File: src/rtl/mem_port_arbiter.sv
// Byte-wide RAM port arbiter: MEM load/store over IF fetch, byte-beat FSM,
// little-endian assembly, flush abort of fetches. Optional macro: IO_STALL_EN.
//
// Ports:
//   clk, rst (sync, active-low), rdy (global enable), flush (EX redirect)
//   if_req/if_addr -> if_done/if_data : instruction word fetch
//   mem_req/mem_we/mem_size/mem_addr/mem_wdata -> mem_done/mem_rdata
//   ram_addr/ram_wr/ram_dout (registered), ram_din (one cycle after addr)
//   io_full : IO buffer full, honoured only when IO_STALL_EN is defined
//
// The RAM is assumed to share the rdy enable, so ram_din holds while rdy=0.
// The done pulses and the word being completed are driven in the cycle the
// last byte sits on ram_din; the word is also latched so the data output
// holds it until that port completes again.
module mem_port_arbiter #(
  parameter int ADDR_W = 32
) (
  input  logic              clk,
  input  logic              rst,
  input  logic              rdy,
  input  logic              flush,
  input  logic              if_req,
  input  logic [ADDR_W-1:0] if_addr,
  output logic              if_done,
  output logic [31:0]       if_data,
  input  logic              mem_req,
  input  logic              mem_we,
  input  logic [1:0]        mem_size,
  input  logic [ADDR_W-1:0] mem_addr,
  input  logic [31:0]       mem_wdata,
  output logic              mem_done,
  output logic [31:0]       mem_rdata,
  output logic [ADDR_W-1:0] ram_addr,
  output logic              ram_wr,
  output logic [7:0]        ram_dout,
  input  logic [7:0]        ram_din,
  input  logic              io_full
);

  localparam logic [1:0] IDLE   = 2'd0;
  localparam logic [1:0] IF_RD  = 2'd1;
  localparam logic [1:0] MEM_RD = 2'd2;
  localparam logic [1:0] MEM_WR = 2'd3;

  logic [1:0]        state;
  logic [2:0]        cnt;
  logic [ADDR_W-1:0] base;
  logic [1:0]        size;
  logic [31:0]       wdata;
  logic [23:0]       rbuf;
  logic [31:0]       if_q;
  logic [31:0]       mem_q;

  logic [2:0]        nbytes;
  logic [2:0]        beat;
  logic [ADDR_W-1:0] beat_addr;
  logic              last;
  logic [31:0]       word;
  logic [7:0]        wbyte;
  logic              blk_grant;
  logic              blk_beat;

  always_comb begin
    unique case (size)
      2'd0:    nbytes = 3'd1;
      2'd1:    nbytes = 3'd2;
      default: nbytes = 3'd4;
    endcase
  end

  // A stalled write retries the same beat; otherwise look one beat ahead.
  assign beat = (state == MEM_WR && !ram_wr) ? cnt : cnt + 3'd1;
  assign beat_addr = base + ADDR_W'(beat);
  assign last = (cnt == nbytes);

  always_comb begin
    unique case (beat[1:0])
      2'd0:    wbyte = wdata[7:0];
      2'd1:    wbyte = wdata[15:8];
      2'd2:    wbyte = wdata[23:16];
      default: wbyte = wdata[31:24];
    endcase
  end

  always_comb begin
    unique case (size)
      2'd0:    word = {24'd0, ram_din};
      2'd1:    word = {16'd0, ram_din, rbuf[7:0]};
      default: word = {ram_din, rbuf};
    endcase
  end

`ifdef IO_STALL_EN
  assign blk_grant = io_full && (mem_addr[17:16] == 2'b11);
  assign blk_beat  = io_full && (beat_addr[17:16] == 2'b11);
`else
  logic unused_io;
  assign unused_io = io_full;
  assign blk_grant = 1'b0;
  assign blk_beat  = 1'b0;
`endif

  assign if_done   = rdy && state == IF_RD && last && !flush;
  assign mem_done  = rdy && state[1] && last;
  assign if_data   = if_done ? word : if_q;
  assign mem_rdata = mem_done ? word : mem_q;

  always_ff @(posedge clk) begin
    if (!rst) begin
      state    <= IDLE;
      cnt      <= 3'd0;
      base     <= '0;
      size     <= 2'd0;
      wdata    <= 32'd0;
      rbuf     <= 24'd0;
      if_q     <= 32'd0;
      mem_q    <= 32'd0;
      ram_addr <= '0;
      ram_wr   <= 1'b0;
      ram_dout <= 8'd0;
    end else if (rdy) begin
      unique case (state)
        IDLE: begin
          cnt  <= 3'd0;
          rbuf <= 24'd0;
          if (mem_req) begin
            state    <= mem_we ? MEM_WR : MEM_RD;
            base     <= mem_addr;
            size     <= mem_size;
            wdata    <= mem_wdata;
            ram_addr <= mem_addr;
            ram_dout <= mem_wdata[7:0];
            ram_wr   <= mem_we && !blk_grant;
          end else if (if_req && !flush) begin
            state    <= IF_RD;
            base     <= if_addr;
            size     <= 2'd2;
            ram_addr <= if_addr;
          end
        end
        IF_RD, MEM_RD: begin
          if (state == IF_RD && flush) begin
            state <= IDLE;
            cnt   <= 3'd0;
          end else if (last) begin
            state <= IDLE;
            cnt   <= 3'd0;
            if (state == IF_RD) if_q <= word;
            else mem_q <= word;
          end else begin
            cnt <= cnt + 3'd1;
            case (cnt)
              3'd1:    rbuf[7:0]   <= ram_din;
              3'd2:    rbuf[15:8]  <= ram_din;
              3'd3:    rbuf[23:16] <= ram_din;
              default: ;
            endcase
            if (beat < nbytes) ram_addr <= beat_addr;
          end
        end
        MEM_WR: begin
          if (last) begin
            state <= IDLE;
            cnt   <= 3'd0;
          end else begin
            if (ram_wr) cnt <= beat;
            if (beat < nbytes) begin
              ram_addr <= beat_addr;
              ram_dout <= wbyte;
              ram_wr   <= !blk_beat;
            end else begin
              ram_wr <= 1'b0;
            end
          end
        end
        default: state <= IDLE;
      endcase
    end
  end

endmodule

File: config.mk
export PLATFORM = asap7
export DESIGN_NAME = mem_port_arbiter
export DESIGN_NICKNAME = d
export VERILOG_FILES = /design/src/rtl/mem_port_arbiter.sv
export SDC_FILE = /design/constraint.sdc
export NUM_CORES = 1
export LEC_CHECK = 0
export BUFFER_PORTS_ARGS = -buffer_cell BUFx3_ASAP7_75t_R
export CORE_MARGIN = 1
export CORE_UTILIZATION = 50
export CORNER = BC
export DETAILED_ROUTE_END_ITERATION = 6
export HOLD_SLACK_MARGIN = 12.0
export PLACE_DENSITY = 0.85
export SLEW_MARGIN = 0
export SYNTH_ARGS = -nofsm -noshare
export SYNTH_HDL_FRONTEND = slang
export SYNTH_SLANG_ARGS = --single-unit
File: constraint.sdc
# times in ps, capacitances in fF
create_clock -name clk -period 300 [get_ports clk]
set_input_delay 30 -clock clk [delete_from_list [all_inputs] [get_ports clk]]
set_output_delay 30 -clock clk [all_outputs]
set_load 0.5 [all_outputs]
Word level (Yosys, flattened, before mapping)
Cells that the tools add are included.
{"block": "classes", "bitwise_logic": 2, "reduce_logical": 29, "n_addsub": 2, "n_mul": 0, "div_mod_pow": 0, "muxes": 39, "n_eq_ne": 20, "shifts": 0, "order_cmp": 1}
{"cell": "$mux 32", "n": 7}
{"cell": "$pmux 32 s3", "n": 1}
{"cell": "$pmux 32 s2", "n": 1}
{"cell": "$mux 24", "n": 2}
{"cell": "$mux 8", "n": 6}
{"cell": "$pmux 24 s2", "n": 1}
{"cell": "$add 32x3->32", "n": 1}
{"cell": "$reduce_and 5->1", "n": 6}
{"cell": "$pmux 8 s3", "n": 1}
{"cell": "$pmux 8 s2", "n": 1}
{"cell": "$mux 3", "n": 5}
{"cell": "$mux 2", "n": 6}
{"cell": "$pmux 3 s3", "n": 1}
{"cell": "$reduce_and 3->1", "n": 3}
{"cell": "$logic_and 1x1->1", "n": 8}
{"cell": "$ne 2x1->1 const B", "n": 4}
{"cell": "$ne 2x2->1 const B", "n": 4}
{"cell": "$eq 2x1->1 const B", "n": 3}
{"cell": "$eq 2x2->1 const B", "n": 3}
{"cell": "$eq 3x2->1 const B", "n": 2}
{"cell": "$logic_not 2->1", "n": 3}
{"cell": "$ne 3x3->1 const B", "n": 2}
{"cell": "$pmux 2 s3", "n": 1}
{"cell": "$pmux 3 s2", "n": 1}
{"cell": "other kinds (12)", "n": 20}
{"block": "totals", "output_inout_bits": 107, "elab_cells": 106, "input_bits": 114, "mem_bits_ro": 0, "mem_count": 0, "latch_bits": 0, "ram_bits": 0, "reg_bits": 200}

Logic depth before layout (Yosys ltp)
Gate-level depths: netlist of the first run.
{"block": "depth", "ltp_word": 8, "mapped_depth": 10, "depth_no_buf": 7}

Least setup slack after synthesis of the first run
OpenSTA, ideal clock, no wires.
{"block": "synth_timing", "path_kind": "flip-flop to output port", "startpoint": "reg cnt[1]", "endpoint": "out mem_rdata[10]", "path_buffers": 3, "arrival_ps": 229.3, "path_stages_with_launch": 10, "setup_slack_ps": 40.7, "cell_sequence": "DFFHQNx1 -> INVx1 -> BUFx2 -> OR5x1 -> AND2x2 -> OR3x1 -> BUFx3 -> BUFx3 -> NAND2x1 -> OA21x2"}
{"block": "synth_between", "elab_chain_len": 3}
{"item": "start: declaration", "line": "46", "text": "logic [2:0] cnt;"}
{"item": "start signal: assignment", "line": "151", "text": "cnt <= cnt + 3'd1;"}
{"item": "start signal: assignment", "line": "166", "text": "if (ram_wr) cnt <= beat;"}
{"item": "$eq 3x3->1", "line": "74", "text": "assign last = (cnt == nbytes);"}
{"item": "$logic_and 1x1->1", "line": "104", "text": "assign mem_done = rdy && state[1] && last;"}
{"item": "$mux 32", "line": "106", "text": "assign mem_rdata = mem_done ? word : mem_q;"}
{"item": "end: declaration", "line": "32", "text": "output logic [31:0] mem_rdata,"}
No other way between the ends.

Worst setup path after layout of the first run
{"block": "layout_timing", "startpoint": "reg size[1]", "endpoint": "out mem_rdata[30]"}
{"block": "layout_between", "elab_chain_len": 5, "elab_cells_between_ends": 7, "classes_between": "eq/ne: 2; mux: 3; reduce/logical: 2"}
{"item": "start: declaration", "line": "48", "text": "logic [1:0] size;"}
{"item": "start signal: assignment", "line": "129", "text": "size <= mem_size;"}
{"item": "$eq 2x1->1 or $logic_not 2->1 (tied branches)", "line": "64, 86"}
{"item": "$pmux 3 s2", "line": "64", "text": "unique case (size)"}
{"item": "$eq 3x3->1", "line": "74"}
{"item": "$logic_and 1x1->1", "line": "104"}
{"item": "$mux 32 *", "line": "106"}
Every way passes the cells marked *; elsewhere a longest branch is shown, timed or not.

==> impl_metrics.csv, run 1 <==
group,metric,value,unit
synth,post-synth-top-area-fraction,0.3576,
synth,synth-async-reset-ratio,0,
timing,fmax,3163,MHz
critical_path,path_delay_family,"simple AND/OR/NAND/NOR gates",
clocking,cts.clk_slew.worst_paths,16,ps
synth,yosys_most_used_dff,"DFFHQNx1",
timing,hold_slack,14.50,ps
floorplan,die_area,402.4,um2
drt,via_per_inst,7.708,
critical_path,cp_data_arrival_time,286,ps
synth,yosysTopAreaCell,"DFFHQNx1",
cells_and_area,fill_cells,1428,
critical_path,critPathLaunchType,"register",
cells_and_area,final_nets,1766,
power_and_ir_drop,finalPower,2.646,mW
timing,hold_violations,0,
timing,fin_skew,6.810,ps
global_route,gr-total-overflow,0,
critical_path,path_max_fanout,5,
timing,min_period_over_period,1.054,
synth,synth-seq-cells,200,
timing,min_period,316.1,ps
clocking,cts-buffers-inserted,17,
timing,slew_violations,0,
power_and_ir_drop,peakVddDrop,0.005702,V
timing,fin_tns_setup,-772.2,ps
placement,hpwlAfterDp,2639,um
status,violations,"negative setup slack",
power_and_ir_drop,p_leak,143.4,nW
drt,vias,13850,
cells_and_area,fin_util,0.6439,
placement,gp_congestion,0.5859,
drt,dr_wl_m3,2149,um
critical_path,path_class,"reg2out",
job,drv_cap,0,
floorplan,die_h,20.06,um
critical_path,cp-end-kind,"output pin",
synth,syn-num-nets,1394,
drt,wl,4178,um
placement,portBuffers,219,
critical_path,path_cells,"INVx1 > OR4x1 > AO21x2 > AND2x4 > OR3x2 > BUFx6f > BUFx4f > NAND2x1 > OA21x2 > BUFx3",
floorplan,initial_core_util,0.5090,
clocking,cts_buffer_depth,2,
timing,setup_viol,63,
cells_and_area,diodes,0,
timing,maxSlewHeadroom,0.3683,
drt,wl_m4,441,um
synth,ys_top_cells_by_area,"DFFHQNx1 (36%), NAND2x1 (9.7%), OA211x2 (8.6%)",
drt,drt-m2-wl,1457,um
drt,drc,0,
global_route,grt_max_degree,132,
drt,wl_per_cell,2.325,um
cells_and_area,drive_above_1_share,0.5441,
clocking,clock-root-buffer,"BUFx4",
drt,drt_iter0_drc,463,
status,status,"finished, violations left",
synth,seq_area_frac_synth,0.3576,
power_and_ir_drop,p_per_area,12820,mW/mm2
synth,synth.cell_area,163.1,um2
cells_and_area,final_area,206.3,um2
cells_and_area,area_delta_synth_final,26.50,%
synth,yosysMostFrequentCell,"DFFHQNx1",
critical_path,crit_path_top_delay_cell,"DFFHQNx1",
timing,rsz0062_at_grt,"yes",
clocking,htreeDepth,4,
clocking,cts_num_sinks,200,
drt,dr.pass1.iters,4,
global_route,grt_pass1_wl,6533,um
drt,antenna_left,0,
floorplan,dieWidth,20.06,um
critical_path,cpPeakStageDelay,42,ps
global_route,grt_usage,0.1241,
critical_path,cp_num_buf_inv,4,
global_route,grt_pass1_vias,12740,
synth,synthDistinctLibCells,38,
min_path,hp-class,"in2reg",
timing,worst_pin_slew,202.1,ps
floorplan,ioPinCount,221,
placement,place_area,181.7,um2
clocking,cts_tree,"done",
synth,avgSynthCellArea,0.1274,um2
synth,yosysWarnings,1,
synth,postSynthCellCount,1280,
clocking,clk_latency,69,ps
synth,synth_top_cells_by_count,"DFFHQNx1 (200), NAND2x1 (180), OA211x2 (120), OA21x2 (101), AND2x2 (98)",
timing,worst_slack,-16.14,ps
critical_path,cp.required,270,ps
floorplan,core,320.4,um2
floorplan,rows,66,
-- cell type report --
type / instances / area, um2 / share of cell area
inverters: 96 / 4.228 / 0.02049
repair buffers: 463 / 39.54 / 0.1916
clock inverters: 14 / 3.324 / 0.01611
multi-input cells: 874 / 93.25 / 0.4520
flip-flops and latches: 200 / 58.33 / 0.2827
clock buffers: 18 / 3.805 / 0.01844
well taps: 132 / 3.849 / 0.01865
-- sequential cells by signal, summed over array words and instances (netlist names) --
register and count:
if_q 32, ram_wr 1, cnt 3, state 2, base 32, rbuf 24, size 2, mem_q 32
ram_addr 32, ram_dout 8, wdata 32
-- kinds of logic after synthesis --
| group | after synthesis | share of synthesized area |
|---|---|---|
| simple gates | 448 | 0.2518 |
| compound gates | 403 | 0.2896 |
| buf+inv | 206 | 0.07822 |
| flops | 200 | 0.3576 |
| xor+xnor | 23 | 0.02279 |
-- layout by cell type, fill, tap and decap left out, types with 18 or more instances in the layout --
cell	instances
NAND2x2	19
BUFx2	182
AOI211x1	25
AND3x1	21
OA211x2	120
AND4x1	32
OA21x2	101
NOR2x1	27
BUFx3	259
NAND2x1	161
OR2x2	27
OR3x1	24
AND2x2	97
OR4x1	18
DFFHQNx1	199
AO21x1	70
INVx1	94
-- power breakdown --
part / total (mW) / internal, mW / switching (mW) / leakage, nW
logic: 0.622 / 0.334 / 0.289 / 106
registers: 1.16 / 1.10 / 0.0530 / 32.7
clock network: 0.867 / 0.409 / 0.458 / 5.18
total: 2.65 / 1.85 / 0.800 / 143
-- path summary, 6_finish.rpt --
path	slack [ps]	from	end	cells past startpoint
worst max-delay path	-16	size[1]$_SDFFE_PN0P_	mem_rdata[30]	10
worst min-delay path	14	mem_addr[20]	ram_addr[20]$_SDFFE_PN0P_	5
worst max register to register	7	cnt[1]$_SDFFE_PN0P_	ram_addr[29]$_SDFFE_PN0P_	10
worst min register to register	41	rbuf[8]$_SDFFE_PN0P_	rbuf[8]$_SDFFE_PN0P_	1
-- stage by stage --
step	cells	worst slack, ps
2_1_floorplan	1280	40.73
3_5_place_dp	1561	20.45
3_3_place_gp	1561	23.19
4_1_cts	1794	-14.28
6_report	1797	-16.14
5_1_grt	1797	-25.32
-- worst register-to-register path, stage by stage, from the launching register on --
cell and delay (ps):
DFFHQNx1 45, BUFx3 19, BUFx6f 19, OR3x1 32, AO21x1 23, AND2x2 19, AOI21x1 21, OAI21x1 32
BUFx3 34, OR2x2 25, AOI221x1 11
-- what timing repair did --
action | 4_1_cts | 5_1_grt
hold buffers | 179 | 3
resized for setup | 48 | 3
pin swaps | 3 | 1
gates cloned | 7 | 0
setup buffers | 15 | 1
endpoints found under the hold margin | 143 | 3
endpoints found under the setup margin | 66 | 65
-- per-layer routing --
metal / global-route usage / part of all wire
M2: 0.2711 / 0.35
M3: 0.2659 / 0.51
M4: 0.03444 / 0.11
M5: 0.02850 / 0.031
M6: 0 / 0
M7: 0 / 0
Power figures use the tool's default switching activity.
==> inputs of run 2 (changes only) <==
--- a/config.mk
+++ b/config.mk
@@ -5,6 +5,7 @@
 export SDC_FILE = /design/constraint.sdc
 export NUM_CORES = 1
 export LEC_CHECK = 0
+export ABC_AREA = 1
 export BUFFER_PORTS_ARGS = -buffer_cell BUFx3_ASAP7_75t_R
 export CORE_MARGIN = 1
 export CORE_UTILIZATION = 50
==> run 2 against run 1 <==
- the flow still finishes with violations (negative setup slack)
- first-iteration DRC count is 26% lower
- setup slack worse by 5.4 ps
- clock power decreased by 1%
- worst hold slack lost 0.62 ps
- die area increased by 1.1%
- critical path type unchanged
==> impl_metrics.csv, run 2 <==
group,metric,value,unit
status,status,"finished, violations left",
status,violations,"negative setup slack",
critical_path,cpPeakStageDelay,49,ps
synth,seq_area_frac_synth,0.3530,
drt,wl,4254,um
cells_and_area,fill_cells,1474,
clocking,cts_tree,"done",
cells_and_area,multi_input_area,91.96,um2
timing,slew_violations,0,
min_path,hp-class,"in2reg",
drt,vias,14420,
floorplan,die_area,407.1,um2
power_and_ir_drop,finalPower,2.750,mW
clocking,clock-root-buffer,"BUFx4",
floorplan,dieWidth,20.18,um
floorplan,core,328.2,um2
placement,place_area,185.1,um2
placement,dpl.cell_count,1685,
synth,synth-seq-cells,200,
timing,hold_slack,13.88,ps
synth,yosysWarnings,1,
timing,fin_skew,4.454,ps
global_route,grt_pass1_wl,6607,um
synth,synth-async-reset-ratio,0,
drt,dr.pass1.iters,4,
synth,ys_top_cells_by_area,"DFFHQNx1 (35%), AO21x1 (9.9%), AOI21x1 (7.8%)",
timing,min_period,321.5,ps
drt,drt-m2-wl,1471,um
critical_path,path_cells,"BUFx6f > XOR2x2 > OR3x2 > NOR2x2 > AND2x6 > BUFx12f > AND3x1 > AO21x1 > BUFx3",
critical_path,crit_path_top_delay_cell,"DFFHQNx1",
cells_and_area,fin_util,0.6475,
synth,post-synth-top-area-fraction,0.3530,
drt,wl_m4,536,um
critical_path,cp-end-kind,"output pin",
synth,postSynthCellCount,1384,
timing,hold_violations,0,
drt,via_per_inst,7.314,
cells_and_area,drive_above_1_share,0.4654,
timing,fmax,3110,MHz
timing,setup_viol,64,
drt,antenna_left,0,
clocking,htreeDepth,4,
clocking,cts_buffer_depth,2,
drt,drt_iter0_drc,344,
synth,synthDistinctLibCells,36,
cells_and_area,final_area,212.5,um2
placement,hpwlAfterDp,2744,um
timing,worst_pin_slew,160.5,ps
synth,yosys_most_used_dff,"DFFHQNx1",
global_route,gr-total-overflow,0,
critical_path,path_max_fanout,10,
critical_path,critPathLaunchType,"register",
clocking,clk_latency,66,ps
drt,wl_per_cell,2.158,um
synth,synth.cell_area,165.2,um2
floorplan,ioPinCount,221,
critical_path,cp_data_arrival_time,292,ps
timing,rsz0062_at_grt,"yes",
cells_and_area,regArea,58.33,um2
floorplan,initial_core_util,0.5033,
cells_and_area,diodes,0,
power_and_ir_drop,p_per_area,12940,mW/mm2
synth,avgSynthCellArea,0.1194,um2
critical_path,cp.required,270,ps
timing,min_period_over_period,1.072,
clocking,cts-buffers-inserted,17,
cells_and_area,layout_common_cells,"BUFx3 (256), BUFx2 (238), DFFHQNx1 (199)",
global_route,grt_usage,0.1241,
job,drv_cap,0,
cells_and_area,layout.cells.non_filler,1971,
cells_and_area,area_delta_synth_final,28.66,%
clocking,cts_num_sinks,200,
placement,pre_cts_ws,6.679,ps
clocking,cts.clk_slew.worst_paths,16,ps
global_route,grt_max_degree,78,
cells_and_area,final_nets,1938,
synth,yosysTopAreaCell,"DFFHQNx1",
timing,fin_tns_setup,-860.9,ps
synth,synth_top_cells_by_count,"DFFHQNx1 (200), INVx1 (200), AO21x1 (187), OA21x2 (118), AOI21x1 (110)",
timing,worst_slack,-21.54,ps
placement,portBuffers,219,
power_and_ir_drop,p_leak,140.8,nW
critical_path,path_class,"reg2out",
cells_and_area,final_common_cell,"BUFx3",
placement,gp_congestion,0.5636,
drt,drc,0,
floorplan,die_h,20.18,um
floorplan,rows,67,
drt,dr_wl_m3,2095,um
global_route,grt_pass1_vias,13230,
synth,syn-num-nets,1498,
timing,maxSlewHeadroom,0.4986,
power_and_ir_drop,peakVddDrop,0.004413,V
run 2: changes by cell type in the layout (fill, tap and decap cells not counted), sizes merged, moves of 24 or more:
| cell | before | now |
|---|---|---|
| AND3 | 21 | 59 |
| AND4 | 32 | 4 |
| AOI21 | 10 | 110 |
| INV | 102 | 208 |
| OR3 | 26 | 2 |
| OA211 | 120 | 57 |
| NOR2 | 27 | 80 |
| AOI211 | 25 | 0 |
| AO21 | 71 | 187 |
| OR2 | 27 | 0 |
| BUF | 481 | 539 |
| NAND2 | 180 | 74 |
run 2: metal layers:
metal / up-vias / GRT usage
M1: 5505 / -
M2: 7591 / 0.2824
M3: 1127 / 0.2563
M4: 190 / 0.03269
M5: 2 / 0.03102
M6: 0 / 0
M7: - / 0
run 2: worst max-delay path, delay by kind of cell (launching register included):
kind	cells	cell delay, ps
AOI/OAI and AO/OA	1	15
xor gates and xnor gates	1	21
DFF	1	49
and+or+nand+nor	4	86
buffers and inverters	3	50
run 2: path summary, 6_finish.rpt:
path | end | slack (ps) | cells past startpoint | start
hold / removal | base[24]$_SDFFE_PN0P_ | 14 | 3 | rdy
setup reg to reg | ram_addr[18]$_SDFFE_PN0P_ | 22 | 11 | cnt[0]$_SDFFE_PN0P_
hold reg to reg | wdata[7]$_SDFFE_PN0P_ | 36 | 1 | wdata[7]$_SDFFE_PN0P_
setup / recovery | if_data[26] | -22 | 9 | size[1]$_SDFFE_PN0P_
run 2: logic make-up after synthesis:
logic type,Yosys count,share of synthesized area
XOR/XNOR,17,0.01668
flip-flops,200,0.3530
buffers and inverters,296,0.09718
AND/OR/NAND/NOR,333,0.1889
AO/OA/AOI/OAI,538,0.3442
run 2: layout make-up:
type / count / area share
flip-flops and latches: 200 / 0.2745
repair buffers: 515 / 0.2042
clock inverters: 8 / 0.006174
well taps: 134 / 0.01839
clock buffers: 24 / 0.02188
inverters: 202 / 0.04226
multi-input cells: 888 / 0.4327
run 2: report_power, final:
part / switching [mW] / internal (mW)
sequential: 0.0539 / 1.12
combinational: 0.360 / 0.363
clock: 0.405 / 0.451
run 2: timing repair:
item	CTS	global route
resized for setup	44	23
endpoints found under the setup margin	66	66
setup buffers	5	5
gates cloned	6	3
pin swaps	6	7
hold endpoints to repair	159	11
hold buffers	225	11
==> inputs of run 3 (changes only) <==
==> constraint.sdc (replaced) <==
# times in ps, capacitances in fF
create_clock -name clk -period 380 [get_ports clk]
set_input_delay 38 -clock clk [delete_from_list [all_inputs] [get_ports clk]]
set_output_delay 38 -clock clk [all_outputs]
set_load 0.5 [all_outputs]
==> run 3 against run 2 <==
- the flow now finishes without violations
- first-iteration DRC count is 11% lower
- sequential share of layout area is 1.5 points higher
- critical path depth stayed put
- final cell count is 5.5% lower
- clock power is 25% lower
- setup slack better by 37 ps
- total power is 24% lower
- combinational power is 27% lower
- clock skew is 0.25 ps higher
- routed wire length is 7.9% lower
- register-to-register slack better by 16 ps
- core utilization is 3.3 points lower
- critical endpoint is now if_data[31]
==> impl_metrics.csv, run 3 (synthesized netlist as in run 2, its figures left out) <==
group,metric,value,unit
critical_path,crit_path_top_delay_cell,"DFFHQNx1",
placement,pre_cts_ws,37.90,ps
power_and_ir_drop,clockPowerShare,0.307,
timing,min_period_over_period,0.9582,
critical_path,path_cells,"BUFx3 > XOR2x2 > OR3x2 > NOR2x2 > AND2x4 > BUFx6f > AND3x1 > AO21x1 > BUFx3",
critical_path,path_delay_family,"simple AND/OR/NAND/NOR gates",
timing,setup_viol,0,
timing,min_period,364.1,ps
power_and_ir_drop,peakVddDrop,0.003965,V
drt,dr.pass1.iters,4,
drt,drt_iter0_drc,307,
critical_path,reg2reg_from,"state[1]$_SDFFE_PN0P_",
clocking,clock-root-buffer,"BUFx4",
clocking,cts-buffers-inserted,17,
critical_path,path_max_fanout,36,
timing,slew_violations,0,
critical_path,cp_data_arrival_time,326,ps
floorplan,dieWidth,20.18,um
power_and_ir_drop,intPower,1.452,mW
power_and_ir_drop,power_frac_seq,0.441,
global_route,grt_pass1_vias,12670,
floorplan,core,328.2,um2
cells_and_area,area_delta_synth_final,22.08,%
power_and_ir_drop,pwr-share-comb,0.252,
global_route,grt_pass1_wl,6177,um
critical_path,rr_worst_depth,11,
min_path,hp-class,"in2reg",
drt,vias,13700,
timing,fin_skew,4.706,ps
power_and_ir_drop,p_per_area,10390,mW/mm2
placement,gp_congestion,0.5638,
clocking,cts.clk_slew.worst_paths,18,ps
clocking,cts_num_sinks,200,
critical_path,path_class,"reg2out",
drt,wl_per_cell,2.105,um
drt,via_per_inst,7.360,
floorplan,rows,67,
global_route,grt_usage,0.1152,
critical_path,critPathLaunchType,"register",
critical_path,cpPeakStageDelay,46,ps
global_route,gr-total-overflow,0,
power_and_ir_drop,netSwitchingFraction,0.3070,
critical_path,crit_path_frequent_cell,"BUFx3",
min_path,worst_hold_path.num_cells,6,
drt,drc,0,
power_and_ir_drop,p_leak,129.4,nW
drt,antenna_left,0,
clocking,htreeDepth,4,
timing,worst_slack,15.88,ps
cells_and_area,layout_common_cells,"BUFx3 (234), DFFHQNx1 (200), INVx1 (197)",
clocking,cts_buffer_depth,2,
cells_and_area,diodes,0,
timing,maxSlewHeadroom,0.5384,
global_route,grt_max_degree,74,
timing,rsz0062_at_grt,"no",
floorplan,die_h,20.18,um
timing,fin_tns_setup,0,ps
critical_path,cp_num_buf_inv,3,
cells_and_area,fin_util,0.6144,
floorplan,die_area,407.1,um2
placement,portBuffers,219,
cells_and_area,regArea,58.32,um2
timing,fmax,2746,MHz
cells_and_area,final_common_cell,"BUFx3",
min_path,min_from,"mem_addr[28]",
cells_and_area,final_nets,1830,
status,status,"finished, final reports clean",
timing,worst_pin_slew,147.7,ps
power_and_ir_drop,power_switching,0.6430,mW
critical_path,cp-end-kind,"output pin",
critical_path,cp.required,342,ps
clocking,clk_latency,66,ps
critical_path,cp_num_cells,9,
job,drv_cap,0,
placement,hpwlAfterDp,2662,um
cells_and_area,multi_input_area,90.99,um2
critical_path,reg2reg_slack,38,ps
timing,hold_violations,0,
min_path,min_to,"ram_addr[28]$_SDFFE_PN0P_",
cells_and_area,drive_above_1_share,0.4219,
floorplan,ioPinCount,221,
floorplan,initial_core_util,0.5033,
clocking,cts_tree,"done",
drt,wl,3920,um
critical_path,r2r_end,"ram_addr[30]$_SDFFE_PN0P_",
cells_and_area,fill_cells,1563,
run 3: changes by cell type in the layout (fill, tap and decap cells not counted), sizes merged:
| cell | delta |
|---|---|
| CKINVDC | +2 |
| BUF | -113 |
| INV | +2 |
run 3: cell type report:
type	instances	area share
Timing Repair Buffer	407	0.1662
Tap cell	134	0.01938
Multi-Input combinational cell	888	0.4512
Clock inverter	12	0.01070
Clock buffer	19	0.01901
Sequential cell	200	0.2892
Inverter	202	0.04432
run 3: power by group through the flow:
stage	clock, mW	combinational, mW	sequential, mW
global placement	0	0.473	0.950
detailed placement	0	0.477	0.951
floorplan	0	0.381	0.942
global route	0.667	0.551	0.927
CTS	0.643	0.522	0.925
finish	0.642	0.528	0.924
run 3: repair_timing:
item                                    CTS  global route
endpoints found under the setup margin   64            42
gates resized for setup                   4             2
setup buffers                             0             0
endpoints found under the hold margin   100             6
hold buffers                            161             6
run 3: how the worst max path moves through the flow:
stage,from,end,slack (ps)
floorplan,size[1]$_SDFFE_PN0P_,mem_rdata[28],112
global placement,size[1]$_SDFFE_PN0P_,mem_q[7]$_SDFFE_PN0P_,42
detailed placement,size[1]$_SDFFE_PN0P_,mem_rdata[10],38
CTS,size[1]$_SDFFE_PN0P_,if_data[7],2
global route,size[1]$_SDFFE_PN0P_,if_data[11],0.2
finish,size[1]$_SDFFE_PN0P_,if_data[31],16
run 3: layer usage:
metal | routed length [um] | GRT usage | vias up
M7 | 0 | 0 | -
M6 | 0 | 0 | 0
M5 | 133 | 0.02863 | 2
M4 | 453 | 0.02724 | 168
M3 | 1906 | 0.2358 | 985
M2 | 1426 | 0.2677 | 7259
M1 | - | - | 5290
run 3: metrics by stage:
step	std cells	total power, mW	hold slack, ps	cell area (um2)
global placement	1664	1.423	35.29	183.3
detailed placement	1664	1.428	35.88	183.3
global route	1862	2.144	12.04	201.7
floorplan	1384	1.323	34.42	165.2
finish	1862	2.095	12.56	201.7
CTS	1856	2.090	12.15	201.1
run 3: worst min-delay path, cell delays in order:
cell and delay [ps]:
BUFx3 9, AO21x1 14, AOI21x1 8, NOR2x1 9, OAI21x1 7, AOI21x1 6
